### src/rtl/cbus_axi_bridge_pkg.sv
// Shared definitions for the CBus-to-AXI4 master bridge.
//   axi_burst_t    : AXI burst encodings (FIXED is re-issued as INCR by the bridge)
//   AXI_RESP_*     : AXI response codes
//   bridge_state_t : bridge FSM states
//   AXI_CACHE/PROT : constant attributes driven on AR/AW
package cbus_axi_bridge_pkg;

  typedef enum logic [1:0] {
    BURST_FIXED = 2'b00,
    BURST_INCR  = 2'b01,
    BURST_WRAP  = 2'b10
  } axi_burst_t;

  localparam logic [1:0] AXI_RESP_OKAY   = 2'b00;
  localparam logic [1:0] AXI_RESP_EXOKAY = 2'b01;
  localparam logic [1:0] AXI_RESP_SLVERR = 2'b10;
  localparam logic [1:0] AXI_RESP_DECERR = 2'b11;

  localparam logic [3:0] AXI_CACHE = 4'b0011;  // normal non-cacheable bufferable
  localparam logic [2:0] AXI_PROT  = 3'b000;

  typedef enum logic [2:0] {
    ST_IDLE    = 3'd0,
    ST_RD_ADDR = 3'd1,
    ST_RD_DATA = 3'd2,
    ST_WR_ADDR = 3'd3,
    ST_WR_DATA = 3'd4,
    ST_WR_RESP = 3'd5,
    ST_DONE    = 3'd6
  } bridge_state_t;

  // SLVERR and DECERR both count as a failed beat.
  function automatic logic resp_is_err(input logic [1:0] resp);
    return (resp == AXI_RESP_SLVERR) || (resp == AXI_RESP_DECERR);
  endfunction

endpackage

### src/rtl/cbus_axi_beat_ctr.sv
// Beat counter shared by the read and write paths of the bridge.
//   clk, rst  : clock, asynchronous active-high reset
//   load      : latch a new burst length (beats-1) and clear the count
//   len_in    : requested beats-1 in AXI encoding
//   inc       : one beat transferred
//   is_last   : current beat is the final one of the (clamped) burst
//   len_axi   : clamped beats-1 to drive on arlen/awlen
//   len_over  : request exceeded MAX_LEN and was clamped
module cbus_axi_beat_ctr #(
  parameter  int MAX_LEN = 16,
  localparam int CNT_W   = $clog2(MAX_LEN) + 1
) (
  input  logic       clk,
  input  logic       rst,
  input  logic       load,
  input  logic [7:0] len_in,
  input  logic       inc,
  output logic       is_last,
  output logic [7:0] len_axi,
  output logic       len_over
);

  localparam logic [7:0] LEN_CAP = 8'(MAX_LEN - 1);

  logic [CNT_W-1:0] cnt_q;
  logic [CNT_W-1:0] len_q;

  function automatic logic [CNT_W-1:0] sat_len(input logic [7:0] len);
    return (len > LEN_CAP) ? CNT_W'(LEN_CAP) : CNT_W'(len);
  endfunction

  always_ff @(posedge clk or posedge rst) begin
    if (rst) begin
      cnt_q    <= '0;
      len_q    <= '0;
      len_over <= 1'b0;
    end else if (load) begin
      cnt_q    <= '0;
      len_q    <= sat_len(len_in);
      len_over <= (len_in > LEN_CAP);
    end else if (inc) begin
      cnt_q <= cnt_q + CNT_W'(1);
    end
  end

  assign is_last = (cnt_q == len_q);
  assign len_axi = 8'(len_q);

endmodule

### src/rtl/cbus_axi_bridge.sv
// CBus-to-AXI4 master bridge, one transaction outstanding.
//   aclk, areset : clock, asynchronous active-high reset
//   creq_*       : core request (held valid until the final beat completes;
//                  data/strobe advance after each write-beat cresp_ready)
//   cresp_*      : per-beat completion, last-beat flag, read data, error
//   ar*/r*       : AXI4 read address / read data channels
//   aw*/w*/b*    : AXI4 write address / data / response channels
module cbus_axi_bridge
  import cbus_axi_bridge_pkg::*;
#(
  parameter  int              DATA_W  = 64,
  parameter  int              ADDR_W  = 64,
  parameter  int              ID_W    = 4,
  parameter  logic [ID_W-1:0] AXI_ID  = '0,
  parameter  int              MAX_LEN = 16,
  localparam int              STRB_W  = DATA_W / 8
) (
  input  logic              aclk,
  input  logic              areset,
  // core side
  input  logic              creq_valid,
  input  logic              creq_is_write,
  input  logic [ADDR_W-1:0] creq_addr,
  input  logic [2:0]        creq_size,
  input  logic [7:0]        creq_len,
  input  logic [1:0]        creq_burst,
  input  logic [STRB_W-1:0] creq_strobe,
  input  logic [DATA_W-1:0] creq_data,
  output logic              cresp_ready,
  output logic              cresp_last,
  output logic [DATA_W-1:0] cresp_data,
  output logic              cresp_err,
  // AXI read address
  output logic [ID_W-1:0]   arid,
  output logic [ADDR_W-1:0] araddr,
  output logic [7:0]        arlen,
  output logic [2:0]        arsize,
  output logic [1:0]        arburst,
  output logic              arlock,
  output logic [3:0]        arcache,
  output logic [2:0]        arprot,
  output logic              arvalid,
  input  logic              arready,
  // AXI read data
  input  logic [DATA_W-1:0] rdata,
  input  logic [1:0]        rresp,
  input  logic              rlast,
  input  logic              rvalid,
  output logic              rready,
  // AXI write address
  output logic [ID_W-1:0]   awid,
  output logic [ADDR_W-1:0] awaddr,
  output logic [7:0]        awlen,
  output logic [2:0]        awsize,
  output logic [1:0]        awburst,
  output logic              awlock,
  output logic [3:0]        awcache,
  output logic [2:0]        awprot,
  output logic              awvalid,
  input  logic              awready,
  // AXI write data
  output logic [DATA_W-1:0] wdata,
  output logic [STRB_W-1:0] wstrb,
  output logic              wlast,
  output logic              wvalid,
  input  logic              wready,
  // AXI write response
  input  logic [1:0]        bresp,
  input  logic              bvalid,
  output logic              bready
);

  bridge_state_t     state_q, state_d;
  logic [ADDR_W-1:0] addr_q;
  logic [2:0]        size_q;
  axi_burst_t        burst_q;
  logic              err_q;
  logic              w_done_q;

  logic              ctr_load;
  logic              ctr_inc;
  logic              is_last;
  logic [7:0]        len_axi;
  logic              len_over;
  logic              w_hs;
  logic              w_fin;
  logic              r_err;

  cbus_axi_beat_ctr #(
    .MAX_LEN (MAX_LEN)
  ) u_beat_ctr (
    .clk      (aclk),
    .rst      (areset),
    .load     (ctr_load),
    .len_in   (creq_len),
    .inc      (ctr_inc),
    .is_last  (is_last),
    .len_axi  (len_axi),
    .len_over (len_over)
  );

  assign r_err = resp_is_err(rresp);

  // ---- request latch: captured once on leaving IDLE ----
  always_ff @(posedge aclk) begin
    if (ctr_load) begin
      addr_q  <= creq_addr;
      size_q  <= creq_size;
      burst_q <= (creq_burst == BURST_WRAP) ? BURST_WRAP : BURST_INCR;
    end
  end

  // ---- control state ----
  always_ff @(posedge aclk or posedge areset) begin
    if (areset) begin
      state_q  <= ST_IDLE;
      err_q    <= 1'b0;
      w_done_q <= 1'b0;
    end else begin
      state_q <= state_d;
      if (ctr_load) begin
        err_q    <= 1'b0;
        w_done_q <= 1'b0;
      end else begin
        if (rvalid && rready && r_err) err_q <= 1'b1;
        if (w_fin) w_done_q <= 1'b1;
      end
    end
  end

  always_comb begin
    state_d     = state_q;
    arvalid     = 1'b0;
    rready      = 1'b0;
    awvalid     = 1'b0;
    wvalid      = 1'b0;
    bready      = 1'b0;
    cresp_ready = 1'b0;
    cresp_last  = 1'b0;
    cresp_err   = 1'b0;
    ctr_load    = 1'b0;
    ctr_inc     = 1'b0;
    w_hs        = 1'b0;
    w_fin       = 1'b0;
    case (state_q)
      ST_IDLE: begin
        if (creq_valid) begin
          ctr_load = 1'b1;
          state_d  = creq_is_write ? ST_WR_ADDR : ST_RD_ADDR;
        end
      end
      ST_RD_ADDR: begin
        arvalid = 1'b1;
        if (arready) state_d = ST_RD_DATA;
      end
      ST_RD_DATA: begin
        rready = 1'b1;
        if (rvalid) begin
          cresp_ready = 1'b1;
          ctr_inc     = 1'b1;
          // Either the counter or the slave's rlast closes the burst; an
          // rlast that arrives before the counter does is a protocol error.
          if (rlast || is_last) begin
            cresp_last = 1'b1;
            cresp_err  = err_q | r_err | len_over | (rlast & ~is_last);
            state_d    = ST_DONE;
          end
        end
      end
      ST_WR_ADDR: begin
        // W beats may be accepted while AW is still pending; once the final
        // W beat is in, wvalid is held off until AW completes.
        awvalid = 1'b1;
        wvalid  = ~w_done_q;
        w_hs    = ~w_done_q & wready;
        if (w_hs) begin
          cresp_ready = 1'b1;
          ctr_inc     = 1'b1;
          w_fin       = is_last;
        end
        if (awready) state_d = (w_done_q || w_fin) ? ST_WR_RESP : ST_WR_DATA;
      end
      ST_WR_DATA: begin
        wvalid = 1'b1;
        if (wready) begin
          cresp_ready = 1'b1;
          ctr_inc     = 1'b1;
          if (is_last) state_d = ST_WR_RESP;
        end
      end
      ST_WR_RESP: begin
        bready = 1'b1;
        if (bvalid) begin
          cresp_ready = 1'b1;
          cresp_last  = 1'b1;
          cresp_err   = resp_is_err(bresp) | len_over;
          state_d     = ST_DONE;
        end
      end
      ST_DONE: begin
        // One dead cycle so the core has dropped creq_valid before IDLE.
        state_d = ST_IDLE;
      end
      default: state_d = ST_IDLE;
    endcase
  end

  assign cresp_data = rdata;

  assign arid    = AXI_ID;
  assign araddr  = addr_q;
  assign arlen   = len_axi;
  assign arsize  = size_q;
  assign arburst = burst_q;
  assign arlock  = 1'b0;
  assign arcache = AXI_CACHE;
  assign arprot  = AXI_PROT;

  assign awid    = AXI_ID;
  assign awaddr  = addr_q;
  assign awlen   = len_axi;
  assign awsize  = size_q;
  assign awburst = burst_q;
  assign awlock  = 1'b0;
  assign awcache = AXI_CACHE;
  assign awprot  = AXI_PROT;

  assign wdata = creq_data;
  assign wstrb = creq_strobe;
  assign wlast = is_last;

endmodule

### config.mk
export PLATFORM = ihp-sg13g2
export DESIGN_NAME = cbus_axi_bridge
export DESIGN_NICKNAME = d
export VERILOG_FILES = /design/src/rtl/cbus_axi_bridge_pkg.sv /design/src/rtl/cbus_axi_beat_ctr.sv /design/src/rtl/cbus_axi_bridge.sv
export SDC_FILE = /design/constraint.sdc
export NUM_CORES = 1
export LEC_CHECK = 0
export BUFFER_PORTS_ARGS = -buffer_cell sg13g2_buf_2
export CELL_PAD_IN_SITES_DETAIL_PLACEMENT = 0
export CELL_PAD_IN_SITES_GLOBAL_PLACEMENT = 1
export CORE_AREA = 20 20 201 204
export DETAILED_ROUTE_END_ITERATION = 16
export DIE_AREA = 0 0 221 224
export MAX_ROUTING_LAYER = Metal4
export PLACE_DENSITY_LB_ADDON = 0.1
export SETUP_SLACK_MARGIN = 0.1
export SLEW_MARGIN = 20
export SYNTH_ARGS = -nofsm -noshare
export SYNTH_HDL_FRONTEND = slang
export SYNTH_HIERARCHICAL = 1
export SYNTH_SLANG_ARGS = --single-unit
### constraint.sdc
create_clock -name aclk -period 1.4 [get_ports aclk]
set_input_delay 0.28 -clock aclk [delete_from_list [all_inputs] [get_ports aclk]]
set_output_delay 0.28 -clock aclk [all_outputs]
set_load 0.01 [all_outputs]
# [Word-level counts from Yosys, hierarchy flattened]
# Index checks and enable logic that the tools add are counted.
[word_totals] regBits=85
[op_classes] order_cmp=1 eq_ne=19 muxes=42 reduce_logical=11 n_bitwise=8 addsub=1
[op_table] op="$mux 3" n=8
[op_table] op="$mux 1" n=23
[op_table] op="$pmux 3 s6" n=1
[op_table] op="$ne 2x2->1 const B" n=8
[op_table] op="$mux 5" n=3
[op_table] op="$eq 2x2->1 const B" n=5
[op_table] op="$gt 8x4->1 const B" n=1
[op_table] op="$reduce_and 8->1" n=1
[op_table] op="$eq 3x2->1 const B" n=2
[op_table] op="$eq 3x3->1 const B" n=2
[op_table] op="$pmux 1 s2" n=3
[op_table] op="$reduce_bool 2->1" n=3
[op_table] op="$add 5x1->5 const B" n=1
[op_table] op="$eq 5x5->1" n=1
[op_table] op="$logic_or 1x1->1" n=4
[op_table] op="$mux 2" n=2
[op_table] op="$or 1x1->1" n=4
[op_table] op="$pmux 1 s4" n=1
[op_table] op="$eq 3x1->1 const B" n=1
[op_table] op="$logic_not 3->1" n=1
[op_table] op="$pmux 1 s3" n=1
[op_table] op="$and 1x1->1" n=2
[op_table] op="$logic_and 1x1->1" n=2
[op_table] op="$not 1->1" n=2

# [Longest topological paths before layout]
# Gate-level depths: netlist (run 1).
[depth] depth_word=8 ltp_mapped=9 ltp_nobuf=7

# [Cells and area by module]
# Netlist (run 1), hierarchy kept.
[modules_own_cells] module="cbus_axi_bridge" area_per_inst_um2=7515.2 seq_area_each_um2=3625.2 instances=1 cells_per_inst=450
[modules_own_cells] module="cbus_axi_beat_ctr" area_per_inst_um2=887.2 seq_area_each_um2=489.9 instances=1 cells_per_inst=54

# [Worst setup path before layout (run 1)]
# Ideal clock, no wire load.
[synth_path] path_kind="flip-flop to output port" startpoint="register u_beat_ctr.len_q[1]" endpoint="output cresp_err" path_buffers=0 path_stages_with_launch=8 required_time_ns=1.120 arrival_time_ns=1.219 setup_slack_ns=-0.099 cell_sequence="dfrbpq_1 -> xnor2_1 -> nand3_1 -> nor3_1 -> o21ai_1 -> nand3b_1 -> nand2_1 -> a21o_1"
[synth_via] elab_chain_cells=7
[synth_lines] element="start: declaration" line="cbus_axi_beat_ctr.sv:26" source="logic [CNT_W-1:0] len_q;"
[synth_lines] element="start signal: assignment" line="cbus_axi_beat_ctr.sv:39" source="len_q <= sat_len(len_in);"
[synth_lines] element="$eq 5x5->1 *" line="cbus_axi_beat_ctr.sv:46" source="assign is_last = (cnt_q == len_q);"
[synth_lines] element="via wlast" line="cbus_axi_bridge.sv:64" source="output logic wlast,"
[synth_lines] element="$not 1->1" line="cbus_axi_bridge.sv:165" source="cresp_err = err_q | r_err | len_over | (rlast & ~is_last);"
[synth_lines] element="$and 1x1->1" line="cbus_axi_bridge.sv:165"
[synth_lines] element="$or 1x1->1" line="cbus_axi_bridge.sv:165"
[synth_lines] element="$mux 1 *" line="cbus_axi_bridge.sv:163" source="if (rlast || is_last) begin"
[synth_lines] element="$mux 1 *" line="cbus_axi_bridge.sv:158" source="if (rvalid) begin"
[synth_lines] element="$pmux 1 s2 *" line="cbus_axi_bridge.sv:145" source="case (state_q)"
[synth_lines] element="end: declaration" line="cbus_axi_bridge.sv:32" source="output logic cresp_err,"
# Mark *: on every way through the listed nets, which the timed path passes. The rest lies on a longest branch.

# [Worst setup path after layout (run 1)]
[layout_path] startpoint="register u_beat_ctr.cnt_q[1]" endpoint="register state_q[0]"
[layout_via] elab_chain_cells=7
[layout_lines] element="start: declaration" line="cbus_axi_beat_ctr.sv:25" source="logic [CNT_W-1:0] cnt_q;"
[layout_lines] element="start signal: assignment" line="cbus_axi_beat_ctr.sv:42" source="cnt_q <= cnt_q + CNT_W'(1);"
[layout_lines] element="$eq 5x5->1 *" line="cbus_axi_beat_ctr.sv:46"
[layout_lines] element="$mux 1" line="cbus_axi_bridge.sv:176" source="if (w_hs) begin"
[layout_lines] element="$mux 1" line="cbus_axi_bridge.sv:145"
[layout_lines] element="$logic_or 1x1->1" line="cbus_axi_bridge.sv:181" source="if (awready) state_d = (w_done_q || w_fin) ? ST_WR_RESP : ST_WR_DATA;"
[layout_lines] element="$mux 1" line="cbus_axi_bridge.sv:181"
[layout_lines] element="$mux 3" line="cbus_axi_bridge.sv:181"
[layout_lines] element="$pmux 3 s6" line="cbus_axi_bridge.sv:145"
[layout_lines] element="end signal: assignment" line="cbus_axi_bridge.sv:120" source="state_q <= state_d;"
[layout_lines] element="end: declaration" line="cbus_axi_bridge.sv:73" source="bridge_state_t state_q, state_d;"
# Every way passes the cells marked *; elsewhere a longest branch is shown, timed or not. The select of a mux whose other input is x is not followed.
# A chain may end at the register's enable or synchronous reset.

==> impl_metrics.env, run 1 <==
export IMPL_status="finished with violations"
export IMPL_violations="max-fanout violations, negative setup slack"
export IMPL_drive_gt1_share_pct=43.70
export IMPL_synthToLayoutAreaGrowth_pct=25.18
export IMPL_grt_total_usage_pct=8.073
export IMPL_drt_iter0_drc=93
export IMPL_synth_cell_types=29
export IMPL_power_density_nw_per_um2=1113
export IMPL_worstPathArrival_ns=1.82
export IMPL_clock_sinks=84
export IMPL_dpl_hpwl_mm=18.87
export IMPL_final_cells=675
export IMPL_dr_total_vias=3206
export IMPL_diodes=0
export IMPL_final_core_util_pct=32.80
export IMPL_setup_violations_final=5
export IMPL_die_w_um=221
export IMPL_fin_crit_ns=1.646
export IMPL_synth_flop_cell="dfrbpq_1"
export IMPL_synth_avg_cell_area_um2=16.67
export IMPL_grt_ovfl_total=0
export IMPL_drv_slew=0
export IMPL_fanout_violations=1
export IMPL_multi_input_comb_area_um2=2072
export IMPL_setup_ws_ns=-0.2460
export IMPL_fmax_ghz=0.6075
export IMPL_r2r_cells=16
export IMPL_ctsRootBufferMaster="buf_8"
export IMPL_grt_first_pass_wirelength_mm=30.68
export IMPL_place_congestion=0.7769
export IMPL_port_buffers=243
export IMPL_grt_setup_unrepaired="true"
export IMPL_wirelength_mm=22.30
export IMPL_dp_cells=619
export IMPL_cts_reportedPaths_clkPinSlew_ns=0.03
export IMPL_die_y_um=224
export IMPL_core_area_um2=32060
export IMPL_antenna_found_initial=0
export IMPL_peakVddDrop_v=0.009711
export IMPL_cts_tree="done"
export IMPL_viasPerCell=4.750
export IMPL_rr_startpoint="u_beat_ctr/cnt_q[1]"
export IMPL_fillers=2149
export IMPL_setup_worst_path_class="reg -> reg"
export IMPL_grt_pass1_vias=3784
export IMPL_endpoint="state_q[0]"
export IMPL_grt_use_metal3_pct=10.65
export IMPL_synth_seq_cells=84
export IMPL_tightest_slew_ns=0.2000
export IMPL_cts_htree_levels=4
export IMPL_nets=889
export IMPL_clock_skew_ns=0.002587
export IMPL_holdBufCountCts=0
export IMPL_insertion_delay_ns=0.30
export IMPL_std_cell_rows=47
export IMPL_worst_setup_path_end_kind="register"
export IMPL_drv_cap=0
export IMPL_reg2reg_slack_ns=-0.25
export IMPL_top_usage_layer="Metal2"
export IMPL_register_area_um2=4131
export IMPL_hold_viol=0
export IMPL_crit_start="u_beat_ctr/cnt_q[1]"
export IMPL_initial_core_util_pct=26.21
export IMPL_cts_path_max_buffers=2
export IMPL_grt_max_degree=17
export IMPL_r2r_end="state_q[0]"
export IMPL_static_leakage_power_nw=1407
export IMPL_dieArea_um2=49500
export IMPL_cts_made_buffers=17
export IMPL_critPathMaxFanout=2
export IMPL_min_path_type="in -> reg"
export IMPL_slew_headroom_pct=92.02
export IMPL_post_drt_wl_per_cell_um=33.04
export IMPL_ys_warn_count=4
export IMPL_drc=0
export IMPL_synth_area_um2=8402
export IMPL_whs_ns=0.1445
export IMPL_syn_inst=504
export IMPL_startpoint_type="register"
export IMPL_grt_use_metal2_pct=12.60
export IMPL_use_metal4_pct=0.3062
export IMPL_io_pins=550
export IMPL_synth_seq_area_share_pct=48.97
export IMPL_cp_required_ns=1.58
export IMPL_n_tap_cell=0
export IMPL_drt_first_pass_iters=4
export IMPL_ant_nets=0
export IMPL_fin_crit_sh_pct=117.6
metrics by stage:
stage               setup TNS [ns]  instance area [um2]  power [mW]  worst slack [ns]
global placement                 0                 9406       9.145           0.04292
finish                     -0.8709                10520       11.70           -0.2460
detailed placement               0                 9406       9.136           0.03481
CTS                        -0.7384                10410       11.86           -0.2505
floorplan                        0                 9103       7.655           0.06182
global route                -1.460                10520       12.38           -0.3574
where the power goes:
| part | switching (mW) | internal, mW |
|---|---|---|
| Combinational | 1.65 | 2.08 |
| Clock | 0.808 | 1.76 |
| Sequential | 0.597 | 4.81 |
placed cells by master, fill, tap and decap left out, types with 2 or more instances in the layout:
| cell type | instances |
|---|---|
| a21oi_1 | 8 |
| buf_2 | 251 |
| o21ai_1 | 7 |
| or2_1 | 2 |
| nor2_1 | 11 |
| nor3_1 | 2 |
| nand2_1 | 5 |
| nand3b_1 | 4 |
| mux2_1 | 67 |
| xor2_1 | 3 |
| dfrbpq_2 | 9 |
| and2_1 | 3 |
| tielo | 24 |
| buf_16 | 16 |
| inv_1 | 26 |
| nand4_1 | 4 |
| buf_1 | 43 |
| buf_4 | 2 |
| dfrbpq_1 | 75 |
| nor2b_2 | 4 |
| nand2b_1 | 3 |
| buf_8 | 5 |
| xnor2_1 | 5 |
| tiehi | 73 |
| a21o_1 | 3 |
| nand3_1 | 9 |
state kept, by name, summed over array words and instances (netlist names):
signal / cells
u_beat_ctr/len_over: 1
arburst: 2
u_beat_ctr/len_q: 4
u_beat_ctr/cnt_q: 5
araddr: 64
arsize: 3
err_q: 1
w_done_q: 1
state_q: 3
repair_timing:
action	CTS	global route
pin swaps	9	7
gates cloned	0	0
gates resized for setup	17	10
setup endpoints to repair	24	19
setup buffers	13	11
layer usage:
layer / share of wire [%] / wire, um
Metal2: 49 / 10820
Metal3: 50 / 11260
Metal5: 0 / 0
Metal4: 0.99 / 220
synthesized netlist by cell type, drive strengths merged, types with 4 or more instances:
cell type,number,area [um2]
nand3,9,81.65
nor2b,4,36.29
nand3b,4,50.80
nand4,4,43.55
nand2b,4,36.29
nand2,6,43.55
dfrbpq,84,4115
mux2,68,1236
a21oi,9,81.65
o21ai,7,63.50
nor2,12,87.09
buf,252,2152
xnor2,5,72.58
inv,15,81.65
area by class of cell:
| type | count | area share (%) |
|---|---|---|
| Inverter | 15 | 0.7935 |
| Timing Repair Buffer | 297 | 25.58 |
| Sequential cell | 84 | 39.28 |
| Clock buffer | 20 | 7.331 |
| Clock inverter | 12 | 0.6210 |
| Tie cell | 97 | 6.693 |
| Multi-Input combinational cell | 150 | 19.70 |
logic make-up (layout without fill, tap and decap cells):
kind of cell / Yosys count / after routing / share of synthesized area [%]
and+or+nand+nor: 54 / 54 / 5.787
muxes: 68 / 68 / 14.71
other: 3 / 97 / 0.2591
xor gates and xnor gates: 8 / 8 / 1.382
buffers and inverters: 267 / 344 / 26.58
DFF: 84 / 84 / 48.97
AOI/OAI and AO/OA: 20 / 20 / 2.310
critical path: stages (launching register included):
cell,delay (ns)
dfrbpq_1,0.19
xnor2_1,0.10
nand3_1,0.11
nor3_2,0.11
o21ai_1,0.10
buf_1,0.08
buf_1,0.06
buf_1,0.06
buf_1,0.06
buf_1,0.06
buf_1,0.06
buf_1,0.06
buf_1,0.06
buf_2,0.07
nand3_1,0.06
nand4_1,0.11
mux2_2,0.17
worst min-delay path by stage:
stage / from / to / depth (start not counted)
floorplan: err_q / err_q / 2
global placement: err_q / err_q / 2
detailed placement: err_q / err_q / 2
CTS: creq_len[2] / u_beat_ctr/len_q[2] / 3
global route: creq_len[1] / u_beat_ctr/len_q[1] / 3
finish: creq_len[2] / u_beat_ctr/len_q[2] / 3
Power figures use the tool's default switching activity.
==> run 2: changes to the inputs <==
--- a/config.mk
+++ b/config.mk
@@ -13,7 +13,6 @@
 export DIE_AREA = 0 0 221 224
 export MAX_ROUTING_LAYER = Metal4
 export PLACE_DENSITY_LB_ADDON = 0.1
-export SETUP_SLACK_MARGIN = 0.1
 export SLEW_MARGIN = 20
 export SYNTH_ARGS = -nofsm -noshare
 export SYNTH_HDL_FRONTEND = slang
==> run 2 against run 1 <==
The run still ends with max-fanout violations, negative setup slack unresolved. Via count is 0.28% lower. Die area stayed put. Power is 0.60% lower. Combinational power is 1% lower. First-iteration DRC count is 8.6% higher. Fmax is 1.7% higher. Non-clock buffer count is 17 lower. Highest routed layer unchanged.
==> impl_metrics.env, run 2 (synthesis gave the netlist of run 1 again) <==
export IMPL_crit_start="u_beat_ctr/cnt_q[0]"
export IMPL_grt_setup_unrepaired="true"
export IMPL_worstPathArrival_ns=1.34
export IMPL_static_leakage_power_nw=1428
export IMPL_dr_wl_metal3_mm=11.52
export IMPL_fmax_ghz=0.6181
export IMPL_grt_first_pass_wirelength_mm=31.19
export IMPL_drive_gt1_share_pct=43.97
export IMPL_final_setup_tns_ns=-0.3397
export IMPL_place_congestion=0.7805
export IMPL_hold_path_startpoint="creq_len[0]"
export IMPL_n_tap_cell=0
export IMPL_wirelength_mm=22.45
export IMPL_die_w_um=221
export IMPL_final_common_cell="buf_2"
export IMPL_setup_worst_path_class="reg -> out"
export IMPL_setup_ws_ns=-0.2178
export IMPL_drt_iter0_drc=101
export IMPL_hold_viol=0
export IMPL_cts_reportedPaths_clkPinSlew_ns=0.03
export IMPL_reg2reg_slack_ns=0.11
export IMPL_placed_area_um2=9384
export IMPL_fanout_violations=1
export IMPL_grt_ovfl_total=0
export IMPL_ctsRootBufferMaster="buf_8"
export IMPL_diodes=0
export IMPL_ant_nets=0
export IMPL_rr_startpoint="u_beat_ctr/cnt_q[0]"
export IMPL_wl_metal4_um=331
export IMPL_cts_made_buffers=17
export IMPL_antenna_found_initial=0
export IMPL_grt_use_metal2_pct=12.36
export IMPL_p_total_mw=11.63
export IMPL_min_path_type="in -> reg"
export IMPL_wl_metal2_mm=10.60
export IMPL_synthToLayoutAreaGrowth_pct=23.15
export IMPL_grt_total_usage_pct=8.192
export IMPL_initial_core_util_pct=26.21
export IMPL_power_density_nw_per_um2=1124
export IMPL_drv_slew=0
export IMPL_peakVddDrop_v=0.008513
export IMPL_fin_crit_ns=1.618
export IMPL_cts_tree="done"
export IMPL_largest_reg_flops=64
export IMPL_cts_path_max_buffers=2
export IMPL_die_y_um=224
export IMPL_grt_use_metal3_pct=11.06
export IMPL_core_area_um2=32060
export IMPL_final_cell_mix="buf_2, dfrbpq_1, tiehi, mux2_1"
export IMPL_cts_htree_levels=4
export IMPL_post_drt_wl_per_cell_um=34.27
export IMPL_insertion_delay_ns=0.30
export IMPL_fillers=2105
export IMPL_drv_cap=0
export IMPL_port_buffers=243
export IMPL_critPathMaxFanout=2
export IMPL_worst_setup_path_end_kind="primary output"
export IMPL_fin_area_um2=10350
export IMPL_startpoint_type="register"
export IMPL_clock_sinks=84
export IMPL_use_metal4_pct=0.4199
export IMPL_cp_required_ns=1.12
export IMPL_r2r_cells=9
export IMPL_dieArea_um2=49500
export IMPL_drc=0
export IMPL_slew_headroom_pct=90.41
export IMPL_grt_pass1_vias=3848
export IMPL_clock_skew_ns=0.003364
export IMPL_setup_violations_final=2
export IMPL_holdPathStages=3
export IMPL_top_usage_layer="Metal2"
export IMPL_dpl_hpwl_mm=19.11
export IMPL_drt_first_pass_iters=4
export IMPL_tightest_slew_ns=0.2404
export IMPL_fin_crit_sh_pct=115.6
export IMPL_io_pins=550
export IMPL_viasPerCell=4.881
export IMPL_status="finished with violations"
export IMPL_std_cell_rows=47
export IMPL_nets=872
export IMPL_grt_max_degree=17
export IMPL_violations="max-fanout violations, negative setup slack"
export IMPL_dr_total_vias=3197
-- run 2: layer usage --
| metal | up-vias | share of wire, % |
|---|---|---|
| Metal1 | 1649 | - |
| Metal4 | 0 | 1.5 |
| Metal2 | 1506 | 47 |
| Metal5 | - | 0 |
| Metal3 | 42 | 51 |
-- run 2: final timing paths --
check | to
max | cresp_err
min | u_beat_ctr/len_q[0]
min in group asynchronous | u_beat_ctr/len_over
max reg2reg | state_q[0]
min reg2reg | err_q
max in group asynchronous | u_beat_ctr/len_q[2]
-- run 2: timing repair --
action / CTS / global route
endpoints found under the setup margin: 5 / 9
cloned: 0 / 0
resized for setup: 9 / 16
setup buffers: 2 / 7
hold buffers: 0 / 0
pin swaps: 6 / 7
-- run 2: metrics by stage --
step / hold slack (ns) / std cells / util (%) / worst slack [ns]
6_report: 0.1479 / 655 / 32.27 / -0.2178
5_1_grt: 0.1233 / 655 / 32.27 / -0.3553
4_1_cts: 0.1232 / 649 / 32.00 / -0.2443
3_5_place_dp: 0.2960 / 618 / 29.27 / 0.07917
3_3_place_gp: 0.2901 / 618 / 29.27 / 0.08472
2_1_floorplan: 0.2673 / 598 / - / 0.03321
-- run 2: layout make-up --
cell class,count,area (um2),area share (%)
Sequential cell,84,4128,39.89
Multi-Input combinational cell,150,2065,19.95
Clock buffer,17,749.3,7.242
Clock inverter,12,65.32,0.6312
Inverter,15,83.46,0.8066
Tie cell,97,704.0,6.803
Timing Repair Buffer,280,2553,24.67
-- run 2: report_power, final --
| group | total (mW) | internal [mW] | switching (mW) |
|---|---|---|---|
| Combinational | 3.68 | 2.02 | 1.66 |
| Sequential | 5.42 | 4.81 | 0.611 |
| Clock | 2.53 | 1.73 | 0.798 |
| Total | 11.6 | 8.56 | 3.07 |
-- run 2: critical path: stages (launching register included) --
cell and delay, ns:
dfrbpq_2 0.19, xnor2_1 0.09, nand3_1 0.11, nor3_2 0.11, o21ai_1 0.10, nand3b_1 0.13, buf_1 0.10, nand2_2 0.03
a21o_1 0.10, buf_2 0.08
==> run 3: changes to the inputs <==
--- a/config.mk
+++ b/config.mk
@@ -6,11 +6,9 @@
 export NUM_CORES = 1
 export LEC_CHECK = 0
 export BUFFER_PORTS_ARGS = -buffer_cell sg13g2_buf_2
-export CELL_PAD_IN_SITES_DETAIL_PLACEMENT = 0
-export CELL_PAD_IN_SITES_GLOBAL_PLACEMENT = 1
-export CORE_AREA = 20 20 201 204
+export CORE_AREA = 20 20 170 173
 export DETAILED_ROUTE_END_ITERATION = 16
-export DIE_AREA = 0 0 221 224
+export DIE_AREA = 0 0 190 193
 export MAX_ROUTING_LAYER = Metal4
 export PLACE_DENSITY_LB_ADDON = 0.1
 export SLEW_MARGIN = 20
==> run 3 against run 2 <==
The run still ends with max-fanout violations, negative setup slack unresolved. Die area is 26% lower. Clock power about the same. First-iteration DRC count rose by 3.0%. Sequential share of layout area rose by 0.30 points. Power decreased by 1.3%. Global-route usage increased by 2.2 points. Routed wire length down 7.0%. Sequential power hardly changed. Worst setup slack improved by 0.021 ns. Largest power group unchanged.
==> impl_metrics.env, run 3 (synthesis gave the netlist of run 1 again) <==
export IMPL_die_w_um=190
export IMPL_worst_setup_path_end_kind="primary output"
export IMPL_final_cells=650
export IMPL_reg2reg_slack_ns=0.11
export IMPL_r2r_cells=9
export IMPL_nets=867
export IMPL_die_y_um=193
export IMPL_drive_gt1_share_pct=43.38
export IMPL_drt_first_pass_iters=4
export IMPL_grt_first_pass_wirelength_mm=28.82
export IMPL_crit_start="u_beat_ctr/len_q[2]"
export IMPL_std_cell_rows=39
export IMPL_ctsRootBufferMaster="buf_8"
export IMPL_intPower_mw=8.525
export IMPL_cts_made_buffers=17
export IMPL_drv_cap=0
export IMPL_clock_skew_ns=0.01244
export IMPL_static_leakage_power_nw=809.5
export IMPL_cts_tree="done"
export IMPL_max_stage_delay_ns=0.19
export IMPL_cp_required_ns=1.12
export IMPL_cp_slowest_cell="dfrbpq_2"
export IMPL_insertion_delay_ns=0.30
export IMPL_critPathMaxFanout=2
export IMPL_port_buffers=243
export IMPL_worstPathArrival_ns=1.32
export IMPL_fillers=1316
export IMPL_dieArea_um2=36670
export IMPL_r2r_end="state_q[0]"
export IMPL_tightest_slew_ns=0.2310
export IMPL_startpoint_type="register"
export IMPL_io_pins=550
export IMPL_drt_iter0_drc=104
export IMPL_final_setup_tns_ns=-0.3416
export IMPL_clock_sinks=84
export IMPL_grt_setup_unrepaired="true"
export IMPL_endpoint="cresp_err"
export IMPL_switching_share_pct=25.75
export IMPL_drc=0
export IMPL_cts_reportedPaths_clkPinSlew_ns=0.03
export IMPL_antenna_found_initial=0
export IMPL_p_clk_share_pct=21.9
export IMPL_wirelength_mm=20.88
export IMPL_setup_worst_path_class="reg -> out"
export IMPL_final_core_util_pct=46.54
export IMPL_post_drt_wl_per_cell_um=32.13
export IMPL_viasPerCell=4.869
export IMPL_fanout_violations=1
export IMPL_drv_slew=0
export IMPL_largest_reg_flops=64
export IMPL_hold_viol=0
export IMPL_ant_nets=0
export IMPL_p_seq_share_pct=47.0
export IMPL_crit_path_cell_trace="xnor2_1 > nand3_1 > nor3_2 > buf_2 > inv_1 > nor3_2 > o21ai_1 > a21o_1 > buf_2"
export IMPL_slew_headroom_pct=90.79
export IMPL_grt_ovfl_total=0
export IMPL_grt_pass1_vias=3651
export IMPL_setup_violations_final=2
export IMPL_cts_htree_levels=4
export IMPL_core_area_um2=22080
export IMPL_place_congestion=0.7972
export IMPL_final_cell_mix="buf_2, dfrbpq_1, tiehi, mux2_1, inv_1"
export IMPL_status="finished with violations"
export IMPL_final_common_cell="buf_2"
export IMPL_initial_core_util_pct=38.06
export IMPL_cts_path_max_buffers=2
export IMPL_dr_total_vias=3165
export IMPL_setup_ws_ns=-0.1970
export IMPL_violations="max-fanout violations, negative setup slack"
export IMPL_grt_total_usage_pct=10.36
export IMPL_grt_max_degree=17
export IMPL_min_path_type="in -> reg"
export IMPL_synthToLayoutAreaGrowth_pct=22.28
export IMPL_rr_startpoint="u_beat_ctr/len_q[2]"
export IMPL_power_density_nw_per_um2=1117
export IMPL_peakVddDrop_v=0.01975
export IMPL_place_ws_ns=0.07314
export IMPL_diodes=0
export IMPL_dp_cells=616
export IMPL_fin_crit_ns=1.597
export IMPL_fin_crit_sh_pct=114.1
export IMPL_dpl_hpwl_mm=17.87
export IMPL_n_tap_cell=0
export IMPL_fmax_ghz=0.6262
export IMPL_combPwrFrac_pct=31.1
export IMPL_holdBufCountCts=0
export IMPL_switchingPower_mw=2.956
==> run 3: cell types whose count changed in the layout (fill, tap and decap cells not counted), sizes merged <==
cell  delta
buf      -5
==> run 3: power groups by stage <==
stage                     Sequential (mW)  Clock [mW]  Combinational, mW
after global placement               5.40           0               3.65
after CTS                            5.42        2.59               3.64
after detailed placement             5.45           0               3.62
after global routing                 5.54        2.68               3.89
final                                5.40        2.52               3.57
after floorplan                      5.43           0               2.22
==> run 3: critical path, delay by kind of cell, from the launching register on <==
family          cells  cell delay, ns
buf+inv             3            0.24
xor+xnor            1            0.09
simple gates        3            0.31
compound gates      2            0.18
flops               1            0.19
==> run 3: how the worst min path moves through the flow <==
stage | start | end | slack (ns) | cells after the start
4_1_cts | creq_len[1] | u_beat_ctr/len_q[1] | 0.13 | 3
5_1_grt | creq_len[1] | u_beat_ctr/len_q[1] | 0.1 | 3
6_report | creq_len[1] | u_beat_ctr/len_q[1] | 0.14 | 3
2_1_floorplan | err_q | err_q | 0.27 | 2
3_5_place_dp | err_q | err_q | 0.29 | 2
3_3_place_gp | err_q | err_q | 0.29 | 2
==> run 3: stage by stage <==
stage	power, mW	instance area, um2	hold slack, ns
finish	11.48	10270	0.1408
global route	12.11	10270	0.09573
CTS	11.65	10220	0.1304
detailed placement	9.071	9362	0.2913
global placement	9.053	9362	0.2926
floorplan	7.647	9092	0.2673
==> run 3: layout make-up <==
cell class / instances / area (um2) / share of cell area (%)
flip-flops and latches: 84 / 4130 / 40.19
repair buffers: 275 / 2491 / 24.25
multi-input cells: 150 / 2054 / 19.99
clock buffers: 17 / 749.3 / 7.293
tie cells: 97 / 704.0 / 6.852
inverters: 15 / 81.65 / 0.7946
clock inverters: 12 / 65.32 / 0.6357
==> run 3: timing repair <==
item	4_1_cts	5_1_grt
pin swaps	6	4
setup buffers	2	3
resized for setup	5	10
endpoints found under the setup margin	2	5
hold endpoints to repair	0	0
==> run 3: per-layer routing <==
| metal | up-vias | global-route usage, % | wire length [um] |
|---|---|---|---|
| Metal4 | 0 | 0.6452 | 325 |
| Metal5 | - | - | 0 |
| Metal1 | 1641 | - | - |
| Metal2 | 1460 | 16.22 | 10360 |
| Metal3 | 64 | 13.29 | 10200 |
